`src/rtl/exp8_input_conditioner_if.sv`:
```
// Pushbutton/code bundle between the raw buttons and the Exp8 w/x state machine.
// Buttons are driven by the master; registered codes come back from the conditioner.
interface exp8_input_conditioner_if;
  logic BtnW;
  logic BtnX;
  logic w;
  logic x;

  modport master (output BtnW, output BtnX, input w, input x);
  modport slave  (input BtnW, input BtnX, output w, output x);
endinterface

```
`src/rtl/exp8_input_conditioner.sv`:
```
// Turns two raw pushbuttons into single-cycle w/x codes for the Exp8 FSM:
// 2-FF sync, counter debounce, rising-edge detect, then pairing of near-simultaneous presses.
//
// state   | meaning
// S_IDLE  | no press pending
// S_GOT_W | W pressed, waiting up to PAIR_WINDOW cycles for X
// S_GOT_X | X pressed, waiting up to PAIR_WINDOW cycles for W
module exp8_input_conditioner #(
  parameter int DEBOUNCE_MAX = 50000,
  parameter int CNT_W        = 16,
  parameter int PAIR_WINDOW  = 1000,
  parameter int WIN_W        = 10
) (
  input  logic                     Clk,
  input  logic                     Reset,
  exp8_input_conditioner_if.slave  bus
);

  localparam logic [CNT_W-1:0] DB_LAST  = CNT_W'(DEBOUNCE_MAX - 1);
  localparam logic [WIN_W-1:0] WIN_LAST = WIN_W'(PAIR_WINDOW - 1);

  typedef enum logic [1:0] {
    S_IDLE  = 2'd0,
    S_GOT_W = 2'd1,
    S_GOT_X = 2'd2
  } state_t;

  // Channel index 0 is W, 1 is X.
  logic [1:0]       w_raw;
  logic [1:0]       r_sync1;
  logic [1:0]       r_sync2;
  logic [1:0]       r_stable;
  logic [1:0]       r_stable_d;
  logic [CNT_W-1:0] r_dcnt [2];
  logic [1:0]       w_ev;

  state_t           r_state;
  state_t           w_state_nxt;
  logic [WIN_W-1:0] r_wcnt;
  logic [WIN_W-1:0] w_wcnt_nxt;
  logic             r_w;
  logic             r_x;
  logic             w_w_nxt;
  logic             w_x_nxt;

  assign w_raw = {bus.BtnX, bus.BtnW};

  always_ff @(posedge Clk) begin
    if (Reset) begin
      r_sync1    <= '0;
      r_sync2    <= '0;
      r_stable   <= '0;
      r_stable_d <= '0;
      for (int i = 0; i < 2; i++) r_dcnt[i] <= '0;
    end else begin
      r_sync1    <= w_raw;
      r_sync2    <= r_sync1;
      r_stable_d <= r_stable;
      for (int i = 0; i < 2; i++) begin
        if (r_sync2[i] == r_stable[i]) begin
          r_dcnt[i] <= '0;
        end else if (r_dcnt[i] == DB_LAST) begin
          r_stable[i] <= r_sync2[i];
          r_dcnt[i]   <= '0;
        end else begin
          r_dcnt[i] <= r_dcnt[i] + CNT_W'(1);
        end
      end
    end
  end

  // Press events only; releases never produce a code.
  assign w_ev = r_stable & ~r_stable_d;

  always_comb begin
    w_state_nxt = r_state;
    w_wcnt_nxt  = r_wcnt;
    w_w_nxt     = 1'b0;
    w_x_nxt     = 1'b0;
    case (r_state)
      S_IDLE: begin
        if (w_ev[0] && w_ev[1]) begin
          w_w_nxt = 1'b1;
          w_x_nxt = 1'b1;
        end else if (w_ev[0]) begin
          w_state_nxt = S_GOT_W;
          w_wcnt_nxt  = '0;
        end else if (w_ev[1]) begin
          w_state_nxt = S_GOT_X;
          w_wcnt_nxt  = '0;
        end
      end
      S_GOT_W: begin
        if (w_ev[1]) begin
          w_w_nxt     = 1'b1;
          w_x_nxt     = 1'b1;
          w_state_nxt = S_IDLE;
        end else if (r_wcnt == WIN_LAST) begin
          w_w_nxt     = 1'b1;
          w_state_nxt = S_IDLE;
        end else begin
          w_wcnt_nxt = r_wcnt + WIN_W'(1);
        end
      end
      S_GOT_X: begin
        if (w_ev[0]) begin
          w_w_nxt     = 1'b1;
          w_x_nxt     = 1'b1;
          w_state_nxt = S_IDLE;
        end else if (r_wcnt == WIN_LAST) begin
          w_x_nxt     = 1'b1;
          w_state_nxt = S_IDLE;
        end else begin
          w_wcnt_nxt = r_wcnt + WIN_W'(1);
        end
      end
      default: begin
        w_state_nxt = S_IDLE;
      end
    endcase
  end

  always_ff @(posedge Clk) begin
    if (Reset) begin
      r_state <= S_IDLE;
      r_wcnt  <= '0;
      r_w     <= 1'b0;
      r_x     <= 1'b0;
    end else begin
      r_state <= w_state_nxt;
      r_wcnt  <= w_wcnt_nxt;
      r_w     <= w_w_nxt;
      r_x     <= w_x_nxt;
    end
  end

  assign bus.w = r_w;
  assign bus.x = r_x;

endmodule
```
`src/flat_wrapper.sv`:
```
// flat-port wrapper written by rule: the top's interface ports become plain ports
module exp8_input_conditioner_flat 
#(
  parameter int DEBOUNCE_MAX = 50000,
  parameter int CNT_W        = 16,
  parameter int PAIR_WINDOW  = 1000,
  parameter int WIN_W        = 10
)
  (Clk, Reset, bus_BtnW, bus_BtnX, bus_w, bus_x);
  exp8_input_conditioner_if bus_i ();
  input  logic Clk;
  input  logic Reset;
  input wire logic [$bits(bus_i.BtnW)-1:0] bus_BtnW;
  input wire logic [$bits(bus_i.BtnX)-1:0] bus_BtnX;
  output wire logic [$bits(bus_i.w)-1:0] bus_w;
  output wire logic [$bits(bus_i.x)-1:0] bus_x;
  assign bus_i.BtnW = bus_BtnW;
  assign bus_i.BtnX = bus_BtnX;
  assign bus_w = bus_i.w;
  assign bus_x = bus_i.x;
  exp8_input_conditioner #(.DEBOUNCE_MAX(DEBOUNCE_MAX), .CNT_W(CNT_W), .PAIR_WINDOW(PAIR_WINDOW), .WIN_W(WIN_W)) u_core (.Clk(Clk), .Reset(Reset), .bus(bus_i));
endmodule
```
`config.mk`:
```
export PLATFORM = asap7
export DESIGN_NAME = exp8_input_conditioner_flat
export DESIGN_NICKNAME = d
export VERILOG_FILES = /design/src/rtl/exp8_input_conditioner_if.sv /design/src/rtl/exp8_input_conditioner.sv /design/src/flat_wrapper.sv
export SDC_FILE = /design/constraint.sdc
export NUM_CORES = 1
export LEC_CHECK = 0
export BUFFER_PORTS_ARGS = -buffer_cell BUFx2_ASAP7_75t_R
export CAP_MARGIN = 15
export CORE_UTILIZATION = 68
export CORNER = TC
export CTS_BUF_LIST = BUFx4_ASAP7_75t_R
export DETAILED_ROUTE_END_ITERATION = 12
export PLACE_DENSITY = 0.88
export REMOVE_ABC_BUFFERS = 1
export SLEW_MARGIN = 40
export SYNTH_ARGS = -nofsm -noshare
export SYNTH_HDL_FRONTEND = slang
export SYNTH_SLANG_ARGS = --single-unit
```
`constraint.sdc`:
```
# times in ps, capacitances in fF
create_clock -name Clk -period 860 [get_ports Clk]
set_input_delay 172 -clock Clk [delete_from_list [all_inputs] [get_ports Clk]]
set_output_delay 172 -clock Clk [all_outputs]
set_load 1 [all_outputs]
```
==> run metrics, run 1 <==
outcome finished, final reports clean; Worst Tran Pin Value 103.4 ps; Main synth FF type DFFHQNx1; # DRC 0; final worst path period share 0.3712; IO Count 6; internal reg-to-reg setup slack 541 ps; kind of critical path input port to flip-flop; FF+latch count, synth 54; die area 85.66 um2; Chip Height 9.255 um; Synth cell types 25; Layout area overhead 6.599%; fin cells 325; Final GP Congestion 0.5416; H-tree levels 2; row cnt 26; Reg2Reg Launch Point u_core.r_dcnt[1][0]$_SDFF_PN0_; post-synthesis area per instance 0.1356 um2; Final Max Slew Viols 0; RSZ-0062 raised after global routing false; die width 9.255 um; final core utilization 0.7568; CTS Buf Count 5; Fin Setup TNS 0 ps; Setup Viol. Count Final 0; HP Start u_core.r_sync1[1]$_SDFF_PP0_; clock skew 4.179 ps; placed cells 317; Post-CTS Resized 0; CP arrival 365 ps; grt ovf 0; Yosys Warn Count 1; port bufs 5; hold worst-path end u_core.r_sync2[1]$_SDFF_PP0_; final net count 276; via count 2242; n_diodes 0; share of post-route cells with drive strength above 1 0.1978; fmax 3.132 GHz; first-pass iteration count of the detailed router 3; P_leak 32.72 nW; Max FO, Critical Path 14; Setup Fix Bufs, Post-CTS 0; Post-synth ARST share 0; clk slew on worst S/H paths 30 ps; worst relative slew slack 0.6768; Startpoint Class input port; core area 50.42 um2; Avg Vias per Cell 6.898; area post-placement 37.38 um2; RR Endpoint u_core.r_dcnt[1][15]$_SDFF_PN0_; pin count of the biggest net entering global routing 17; Routed Antenna Nets 0; HPWL after detailed placement 350.4 um; global-route wire length before repair 833 um; HP Class flip-flop to flip-flop; Max-Cap Viols 0; CTS Buffer Depth 2; post-layout minimum cycle time 319.3 ps; worst hold stages 1; Peak supply drop 944.5 uV; Power Density 2979 mW/mm2; Final Hold Slack 49.26 ps; TritonCTS clock tree built; clk sinks 54; worst-skew pair later-pin latency 59 ps; Worst EP required 906 ps; DR WL/cell 1.508 um; Cells after Synth 264; Routed WL 490 um; Initial DRC Count 32; CTS Hold Buffers Added 0; CP endpoint kind flip-flop; Hold Fails Final Rpt 0; Reg2Reg Depth 5; total global-route track usage 0.07189; cell area after layout 38.16 um2; register area share after synthesis 0.4399; synthesized area 35.79 um2; CTS root buf BUFx4; initial core utilization 0.7099; via count of the first global-routing pass 2053
==> critical path: stages <==
cell	delay, ps
BUFx2	31
INVx1	51
AND2x2	36
AND2x2	38
AND3x1	33
==> stage by stage <==
stage / total power [mW] / worst slack (ps)
after floorplan: 0.07903 / 542.2
after global placement: 0.07971 / 480.5
after detailed placement: 0.07974 / 476.7
after CTS: 0.1140 / 542.8
after global routing: 0.1158 / 536.6
final: 0.1137 / 540.7
==> kinds of logic (layout without fill, tap and decap cells) <==
logic type	Yosys count	count (layout)	share of synthesized area
DFF	54	54	0.4399
buffers and inverters	30	39	0.03992
AOI/OAI and AO/OA	24	24	0.09328
and+or+nand+nor	144	144	0.3731
xor gates and xnor gates	12	12	0.05377
==> worst max-delay path by stage <==
| stage | start | end | slack, ps |
|---|---|---|---|
| global route | u_core.r_dcnt[1][0]$_SDFF_PN0_ | u_core.r_dcnt[1][15]$_SDFF_PN0_ | 537 |
| global placement | Reset | u_core.r_dcnt[1][12]$_SDFF_PN0_ | 481 |
| detailed placement | Reset | u_core.r_dcnt[1][7]$_SDFF_PN0_ | 477 |
| finish | Reset | u_core.r_dcnt[1][7]$_SDFF_PN0_ | 541 |
| CTS | u_core.r_dcnt[1][0]$_SDFF_PN0_ | u_core.r_dcnt[1][15]$_SDFF_PN0_ | 543 |
| floorplan | Reset | u_core.r_dcnt[1][10]$_SDFF_PN0_ | 542 |
==> where the power goes <==
group	internal, mW	leakage, nW	switching (mW)
logic	0.000837	20.0	0.00130
registers	0.0740	11.8	0.000292
clock network	0.0137	0.895	0.0235
==> metal layers <==
| layer | track usage | share of wire | wire length, um |
|---|---|---|---|
| M5 | 0.01775 | 0.012 | 6 |
| M3 | 0.1521 | 0.53 | 262 |
| M4 | 0.02172 | 0.043 | 21 |
| M7 | 0 | 0 | 0 |
| M6 | 0 | 0 | 0 |
| M2 | 0.1560 | 0.41 | 199 |
==> state kept, by name, indices dropped and copies added (netlist names) <==
name and count:
u_core.r_sync2 2, u_core.r_state 2, u_core.r_dcnt 32, u_core.bus.w 1
u_core.bus.x 1, u_core.r_wcnt 10, u_core.r_sync1 2, u_core.r_stable 2
u_core.r_stable_d 2
==> synthesized netlist by cell type (3+ instances only) <==
master | instances | area share
DFFHQNx1 | 54 | 0.44
XOR2x2 | 9 | 0.040
AO21x1 | 5 | 0.012
AO31x2 | 6 | 0.039
OAI21x1 | 4 | 0.013
AND2x2 | 10 | 0.024
OR2x2 | 8 | 0.020
AND5x1 | 3 | 0.0098
OR5x1 | 6 | 0.020
OR4x1 | 18 | 0.051
XNOR2x2 | 3 | 0.013
AOI21x1 | 3 | 0.0098
OR3x1 | 17 | 0.042
NAND2x1 | 25 | 0.061
NOR2x1 | 12 | 0.029
OA211x2 | 3 | 0.0098
INVx1 | 26 | 0.032
BUFx2 | 4 | 0.0081
AND3x1 | 40 | 0.098
==> final cells by class <==
class / count / area (um2)
Multi-Input combinational cell: 180 / 18.62
Sequential cell: 54 / 15.75
Fill cell: 242 / 12.26
Tap cell: 52 / 1.516
Inverter: 26 / 1.137
Clock buffer: 6 / 0.6124
Timing Repair Buffer: 5 / 0.3645
Clock inverter: 2 / 0.1604
==> placed cells by master, fill, tap and decap left out, types with 8 or more instances in the layout <==
| cell type | Yosys | layout |
|---|---|---|
| OR4x1 | 18 | 18 |
| INVx1 | 26 | 26 |
| NAND2x1 | 25 | 25 |
| XOR2x2 | 9 | 9 |
| AND3x1 | 40 | 40 |
| OR3x1 | 17 | 17 |
| AND2x2 | 10 | 10 |
| OR2x2 | 8 | 8 |
| NOR2x1 | 12 | 12 |
| DFFHQNx1 | 54 | 54 |
Note: power is estimated with default switching activity, not from simulation.
==> run 2: changes to the inputs <==
- CORE_UTILIZATION: 68 -> 64
- PLACE_DENSITY: 0.88 -> 0.83
- clock period: 860 -> 315 ps (I/O delays scaled with it)
==> run 2 against run 1 <==
Net effect:
- routed wire length increased by 0.82%
- clock skew decreased by 0.12 ps
- critical path type is now flip-flop to flip-flop
- non-clock buffer count increased by 11
- global-route usage increased by 0.15 points
- sequential power increased to 2.7 times the previous value
- setup slack got worse by 510 ps
==> run metrics, run 2 (synthesis gave the netlist of run 1 again) <==
pin count of the biggest net entering global routing 16 (-1); CTS root buf BUFx4; post-layout minimum cycle time 284.6 ps; fillers 280 (+16%); worst relative slew slack 0.6719 (-0.004976); M4 Wirelength 27 um (+29%); grt ovf 0 (unchanged); net switching power 0.06522 mW (+160%); most common cell after layout, fill and taps aside DFFHQNx1; Chip Height 9.478 um (+2.4%); critical path's largest stage delay 71 ps (+20 ps); CP Buf/Inv Count 0 (-2); internal power 0.2361 mW (+170%); n_diodes 0 (unchanged); core area 54.33 um2 (+7.8%); register area 15.75 um2 (unchanged); Seq pwr share 0.672 (+0.018); row cnt 27 (+3.8%); Routed WL 494 um (+0.82%); via count of the first global-routing pass 2148 (+4.6%); Clk pwr share 0.306 (-0.022); CP arrival 341 ps (-24 ps); cell area after layout 39.05 um2 (+2.3%); Peak supply drop 2249 uV (+140%); Setup Viol. Count Final 0 (unchanged); Post-CTS Resized 0 (unchanged); area post-placement 38.40 um2 (+2.7%); Power Density 7717 mW/mm2 (+160%); Net Sw Frac 0.2165 (-0.004237); Worst Tran Pin Value 105.0 ps (+1.592 ps); P_leak 34.70 nW (+6.0%); global-route wire length before repair 863 um (+3.6%); first-pass iteration count of the detailed router 4 (+1); RR Endpoint u_core.r_dcnt[0][15]$_SDFF_PN0_; total global-route track usage 0.07341 (+0.001523); kind of critical path flip-flop to flip-flop; # DRC 0 (unchanged); Comb pwr share 0.022 (+0.003); M3 WL 257 um (-1.9%); HP Start bus_BtnW; M2 Wirelength 201 um (+1.0%); CP endpoint kind flip-flop; via count 2233 (-0.40%); Startpoint Class flip-flop; final net count 287 (+4.0%); TritonCTS clock tree built; worst-skew pair later-pin latency 58 ps (about the same); clk slew on worst S/H paths 29 ps (about the same); Avg Vias per Cell 6.626 (-3.9%); CP cell instances OR4x1 -> NOR2x1 -> AND5x1 -> NOR3x1 -> AND2x2; fmax 3.513 GHz; uppermost layer routed M5; outcome finished, final reports clean; die area 89.83 um2 (+4.9%); CTS Hold Buffers Added 0 (unchanged); Final GP Congestion 0.5421 (about the same); IO Count 6 (unchanged); share of post-route cells with drive strength above 1 0.2261 (+0.02835); port bufs 5 (unchanged); commonest cells after routing, fill and taps aside 54 x DFFHQNx1, 40 x AND3x1, 26 x INVx1, 25 x NAND2x1, 18 x OR4x1; clk sinks 54 (unchanged); largest registers u_core.r_dcnt x32, u_core.r_wcnt x10; fin worst setup slack 30.37 ps (-510.4 ps); Setup Fix Bufs, Post-CTS 0 (unchanged); DR WL/cell 1.466 um (-2.8%); Max FO, Critical Path 15 (+1); internal reg-to-reg setup slack 30 ps (-511 ps); Reg2Reg Launch Point u_core.r_dcnt[0][1]$_SDFF_PN0_; Final Max Slew Viols 0 (unchanged); H-tree levels 2 (unchanged); Fin Setup TNS 0 ps (unchanged); Layout area overhead 9.083%; Initial DRC Count 84 (+160%); Placement Setup Slack 31.29 ps (-445.4 ps); initial core utilization 0.6589 (-0.05106); Worst EP required 371 ps (-534 ps); Max-Cap Viols 0 (unchanged); hold worst-path end u_core.r_sync1[0]$_SDFF_PP0_; Largest Register u_core.r_dcnt; delay-heaviest family, CP simple AND/OR/NAND/NOR gates; clock skew 4.056 ps (-0.1236 ps); final worst path period share 0.9036; die width 9.478 um (+2.4%); HP Class input port to flip-flop; Reg2Reg Depth 5 (unchanged); multi-input logic area 18.62 um2 (unchanged); Hold Fails Final Rpt 0 (unchanged); RSZ-0062 raised after global routing false; worst hold stages 2 (+1); worst-path cell with the longest stage delay DFFHQNx1; HPWL after detailed placement 364.5 um (+4.0%); CTS Buffer Depth 2 (unchanged); CTS Buf Count 5 (unchanged); max reg flops 32 (unchanged); Routed Antenna Nets 0 (unchanged)
[run 2: metal layers]
layer | vias up | track usage
M7 | - | 0
M6 | 0 | 0
M5 | 0 | 0.01643
M4 | 10 | 0.02313
M3 | 78 | 0.1562
M2 | 1184 | 0.1588
M1 | 961 | -
[run 2: cell type report]
class	instances	area share
multi-input combinational	180	0.4768
timing repair buffer	16	0.03398
clock inverter	2	0.003361
inverter	26	0.02913
tap	54	0.04033
clock buffer	5	0.01307
sequential	54	0.4033
[run 2: power by group through the flow]
stage | clock network (mW) | logic [mW] | registers [mW]
CTS | 0.0939 | 0.00668 | 0.203
detailed placement | 0 | 0.00667 | 0.212
floorplan | 0 | 0.00399 | 0.212
global route | 0.0996 | 0.00699 | 0.203
global placement | 0 | 0.00664 | 0.212
finish | 0.0921 | 0.00662 | 0.203
[run 2: worst max path at each step]
stage                              startpoint                               to  slack, ps  depth (start not counted)
6_report       u_core.r_dcnt[0][1]$_SDFF_PN0_  u_core.r_dcnt[0][15]$_SDFF_PN0_         30                          5
4_1_cts        u_core.r_dcnt[1][1]$_SDFF_PN0_  u_core.r_dcnt[1][15]$_SDFF_PN0_         32                          5
3_3_place_gp   u_core.r_dcnt[1][1]$_SDFF_PN0_  u_core.r_dcnt[1][14]$_SDFF_PN0_         35                          6
5_1_grt        u_core.r_dcnt[1][1]$_SDFF_PN0_  u_core.r_dcnt[1][14]$_SDFF_PN0_         25                          6
3_5_place_dp   u_core.r_dcnt[1][1]$_SDFF_PN0_  u_core.r_dcnt[1][14]$_SDFF_PN0_         31                          6
2_1_floorplan  u_core.r_dcnt[1][0]$_SDFF_PN0_  u_core.r_dcnt[1][15]$_SDFF_PN0_         15                          5
[run 2: through the flow]
step | util | total power [mW] | instances | hold slack [ps]
after detailed placement | 0.7069 | 0.2183 | 330 | 50.17
after global routing | 0.7187 | 0.3092 | 337 | 16.19
final | 0.7187 | 0.3013 | 337 | 18.93
after CTS | 0.7187 | 0.3032 | 337 | 18.88
after floorplan | - | 0.2157 | 260 | 47.69
after global placement | 0.7069 | 0.2182 | 330 | 49.27
[run 2: worst reg2reg max path, delay by kind of cell, from the launching register on]
kind / cells / stage delay, ps
flip-flops: 1 / 71
AND/OR/NAND/NOR: 5 / 212
==> run 3: changes to the inputs <==
--- a/config.mk
+++ b/config.mk
@@ -9,2 +9,3 @@
 export CAP_MARGIN = 15
+export CORE_MARGIN = 1
 export CORE_UTILIZATION = 64
@@ -15,3 +16,3 @@
 export REMOVE_ABC_BUFFERS = 1
-export SLEW_MARGIN = 40
+export SLEW_MARGIN = 20
 export SYNTH_ARGS = -nofsm -noshare
==> constraint.sdc (replaced) <==
# times in ps, capacitances in fF
create_clock -name Clk -period 315 [get_ports Clk]
set_input_delay 31.5 -clock Clk [delete_from_list [all_inputs] [get_ports Clk]]
set_output_delay 31.5 -clock Clk [all_outputs]
set_load 1 [all_outputs]
==> run 3 against run 2 <==
Net effect:
- register-to-register slack hardly changed
- clock skew decreased by 0.27 ps
- largest power group unchanged
- total power grew 0.28%
==> run metrics, run 3 (synthesis gave the netlist of run 1 again) <==
max reg flops 32 (unchanged); worst-skew pair later-pin latency 58 ps (about the same); final net count 290 (+1.0%); Worst EP required 371 ps (about the same); port bufs 5 (unchanged); share of post-route cells with drive strength above 1 0.2343 (+0.008117); Final Max Slew Viols 0 (unchanged); CP arrival 341 ps (about the same); CTS Buffer Depth 2 (unchanged); clock skew 3.790 ps (-0.2657 ps); Max FO, Critical Path 15 (unchanged); clk slew on worst S/H paths 28 ps (about the same); Final GP Congestion 0.5421 (unchanged); outcome finished, final reports clean; DR WL/cell 1.456 um (-0.68%); largest registers u_core.r_dcnt x32, u_core.r_wcnt x10; via count of the first global-routing pass 2169 (+0.98%); global-route wire length before repair 868 um (+0.58%); worst hold stages 3 (+1); Startpoint Class flip-flop; M3 WL 258 um (+0.39%); commonest cells after routing, fill and taps aside 54 x DFFHQNx1, 40 x AND3x1, 26 x INVx1, 25 x NAND2x1, 18 x OR4x1; n_diodes 0 (unchanged); CP endpoint kind flip-flop; TritonCTS clock tree built; M4 Wirelength 28 um (+3.7%); clk sinks 54 (unchanged); Power Density 7696 mW/mm2 (-0.28%); Reg2Reg Depth 5 (unchanged); die width 9.478 um (unchanged); fillers 276 (-1.4%); Worst Tran Pin Value 104.8 ps (-0.2025 ps); register area 15.75 um2 (unchanged); Initial DRC Count 93 (+11%); Avg Vias per Cell 6.682 (+0.85%); first-pass iteration count of the detailed router 5 (+1); Hold Fails Final Rpt 0 (unchanged); grt ovf 0 (unchanged); Peak supply drop 2254 uV (+0.24%); Setup Fix Bufs, Post-CTS 0 (unchanged); Routed Antenna Nets 0 (unchanged); Chip Height 9.478 um (unchanged); HPWL after detailed placement 364.5 um (unchanged); most common cell after layout, fill and taps aside DFFHQNx1; HP Class input port to flip-flop; RSZ-0062 raised after global routing false; kind of critical path flip-flop to flip-flop; final worst path period share 0.9023 (-0.001317); Setup Viol. Count Final 0 (unchanged); H-tree levels 2 (unchanged); row cnt 27 (unchanged); Layout area overhead 9.694%; P_leak 34.90 nW (+0.59%); initial core utilization 0.6589 (unchanged); Routed WL 495 um (+0.20%); post-layout minimum cycle time 284.2 ps (-0.4147 ps); die area 89.83 um2 (unchanged); worst relative slew slack 0.6725 (about the same); total global-route track usage 0.07374 (+0.0003263); Fin Setup TNS 0 ps (unchanged); CTS Buf Count 5 (unchanged); M2 Wirelength 199 um (-1.0%); fmax 3.518 GHz (+0.15%); # DRC 0 (unchanged); pin count of the biggest net entering global routing 16 (unchanged); Largest Register u_core.r_dcnt; CTS root buf BUFx4; multi-input logic area 18.62 um2 (unchanged); core area 54.33 um2 (unchanged); Max-Cap Viols 0 (unchanged); IO Count 6 (unchanged); via count 2272 (+1.7%); Tot Pwr 0.3022 mW (+0.28%)
## run 3: power breakdown
| part | leakage, nW | internal [mW] | switching, mW |
|---|---|---|---|
| logic | 22.3 | 0.00323 | 0.00400 |
| clock network | 0.725 | 0.0313 | 0.0610 |
| registers | 11.8 | 0.202 | 0.000570 |
| total | 34.9 | 0.237 | 0.0656 |
## run 3: what timing repair did
item	in CTS	in global routing
hold buffers	3	0
endpoints found under the hold margin	6	0
resized for setup	0	0
## run 3: routing by layer
layer,share of wire,up-vias,track usage
M2,0.40,1212,0.1596
M4,0.057,10,0.02266
M7,0,-,0
M1,-,967,-
M6,0,0,0
M3,0.52,83,0.1573
M5,0.014,0,0.01643
## run 3: final cells by class
| cell class | count | share of cell area |
|---|---|---|
| well taps | 54 | 0.04010 |
| clock buffers | 5 | 0.01300 |
| multi-input cells | 180 | 0.4742 |
| repair buffers | 19 | 0.03936 |
| clock inverters | 2 | 0.003342 |
| inverters | 26 | 0.02896 |
| flip-flops and latches | 54 | 0.4010 |
## run 3: worst paths after layout
kind	to	start	slack, ps
worst max-delay path	u_core.r_dcnt[0][15]$_SDFF_PN0_	u_core.r_dcnt[0][1]$_SDFF_PN0_	31
worst min-delay path	u_core.r_sync1[0]$_SDFF_PP0_	bus_BtnW	5
worst max register to register	u_core.r_dcnt[0][15]$_SDFF_PN0_	u_core.r_dcnt[0][1]$_SDFF_PN0_	31
worst min register to register	u_core.r_sync2[0]$_SDFF_PP0_	u_core.r_sync1[0]$_SDFF_PP0_	49
## run 3: metrics by stage
step	utilization	instances	hold WS (ps)	worst slack, ps	instance area, um2
after floorplan	-	260	27.00	15.07	35.50
after global placement	0.7069	330	49.27	35.17	38.40
after detailed placement	0.7069	330	50.17	31.29	38.40
after CTS	0.7228	340	4.163	32.35	39.26
after global routing	0.7228	340	2.214	24.72	39.26
final	0.7228	340	4.836	30.78	39.26
## run 3: critical path, cell delays in order, from the launching register on
cell      delay [ps]
DFFHQNx1          71
OR4x1             49
NOR2x1            14
AND5x1            51
NOR3x1            53
AND2x2            41
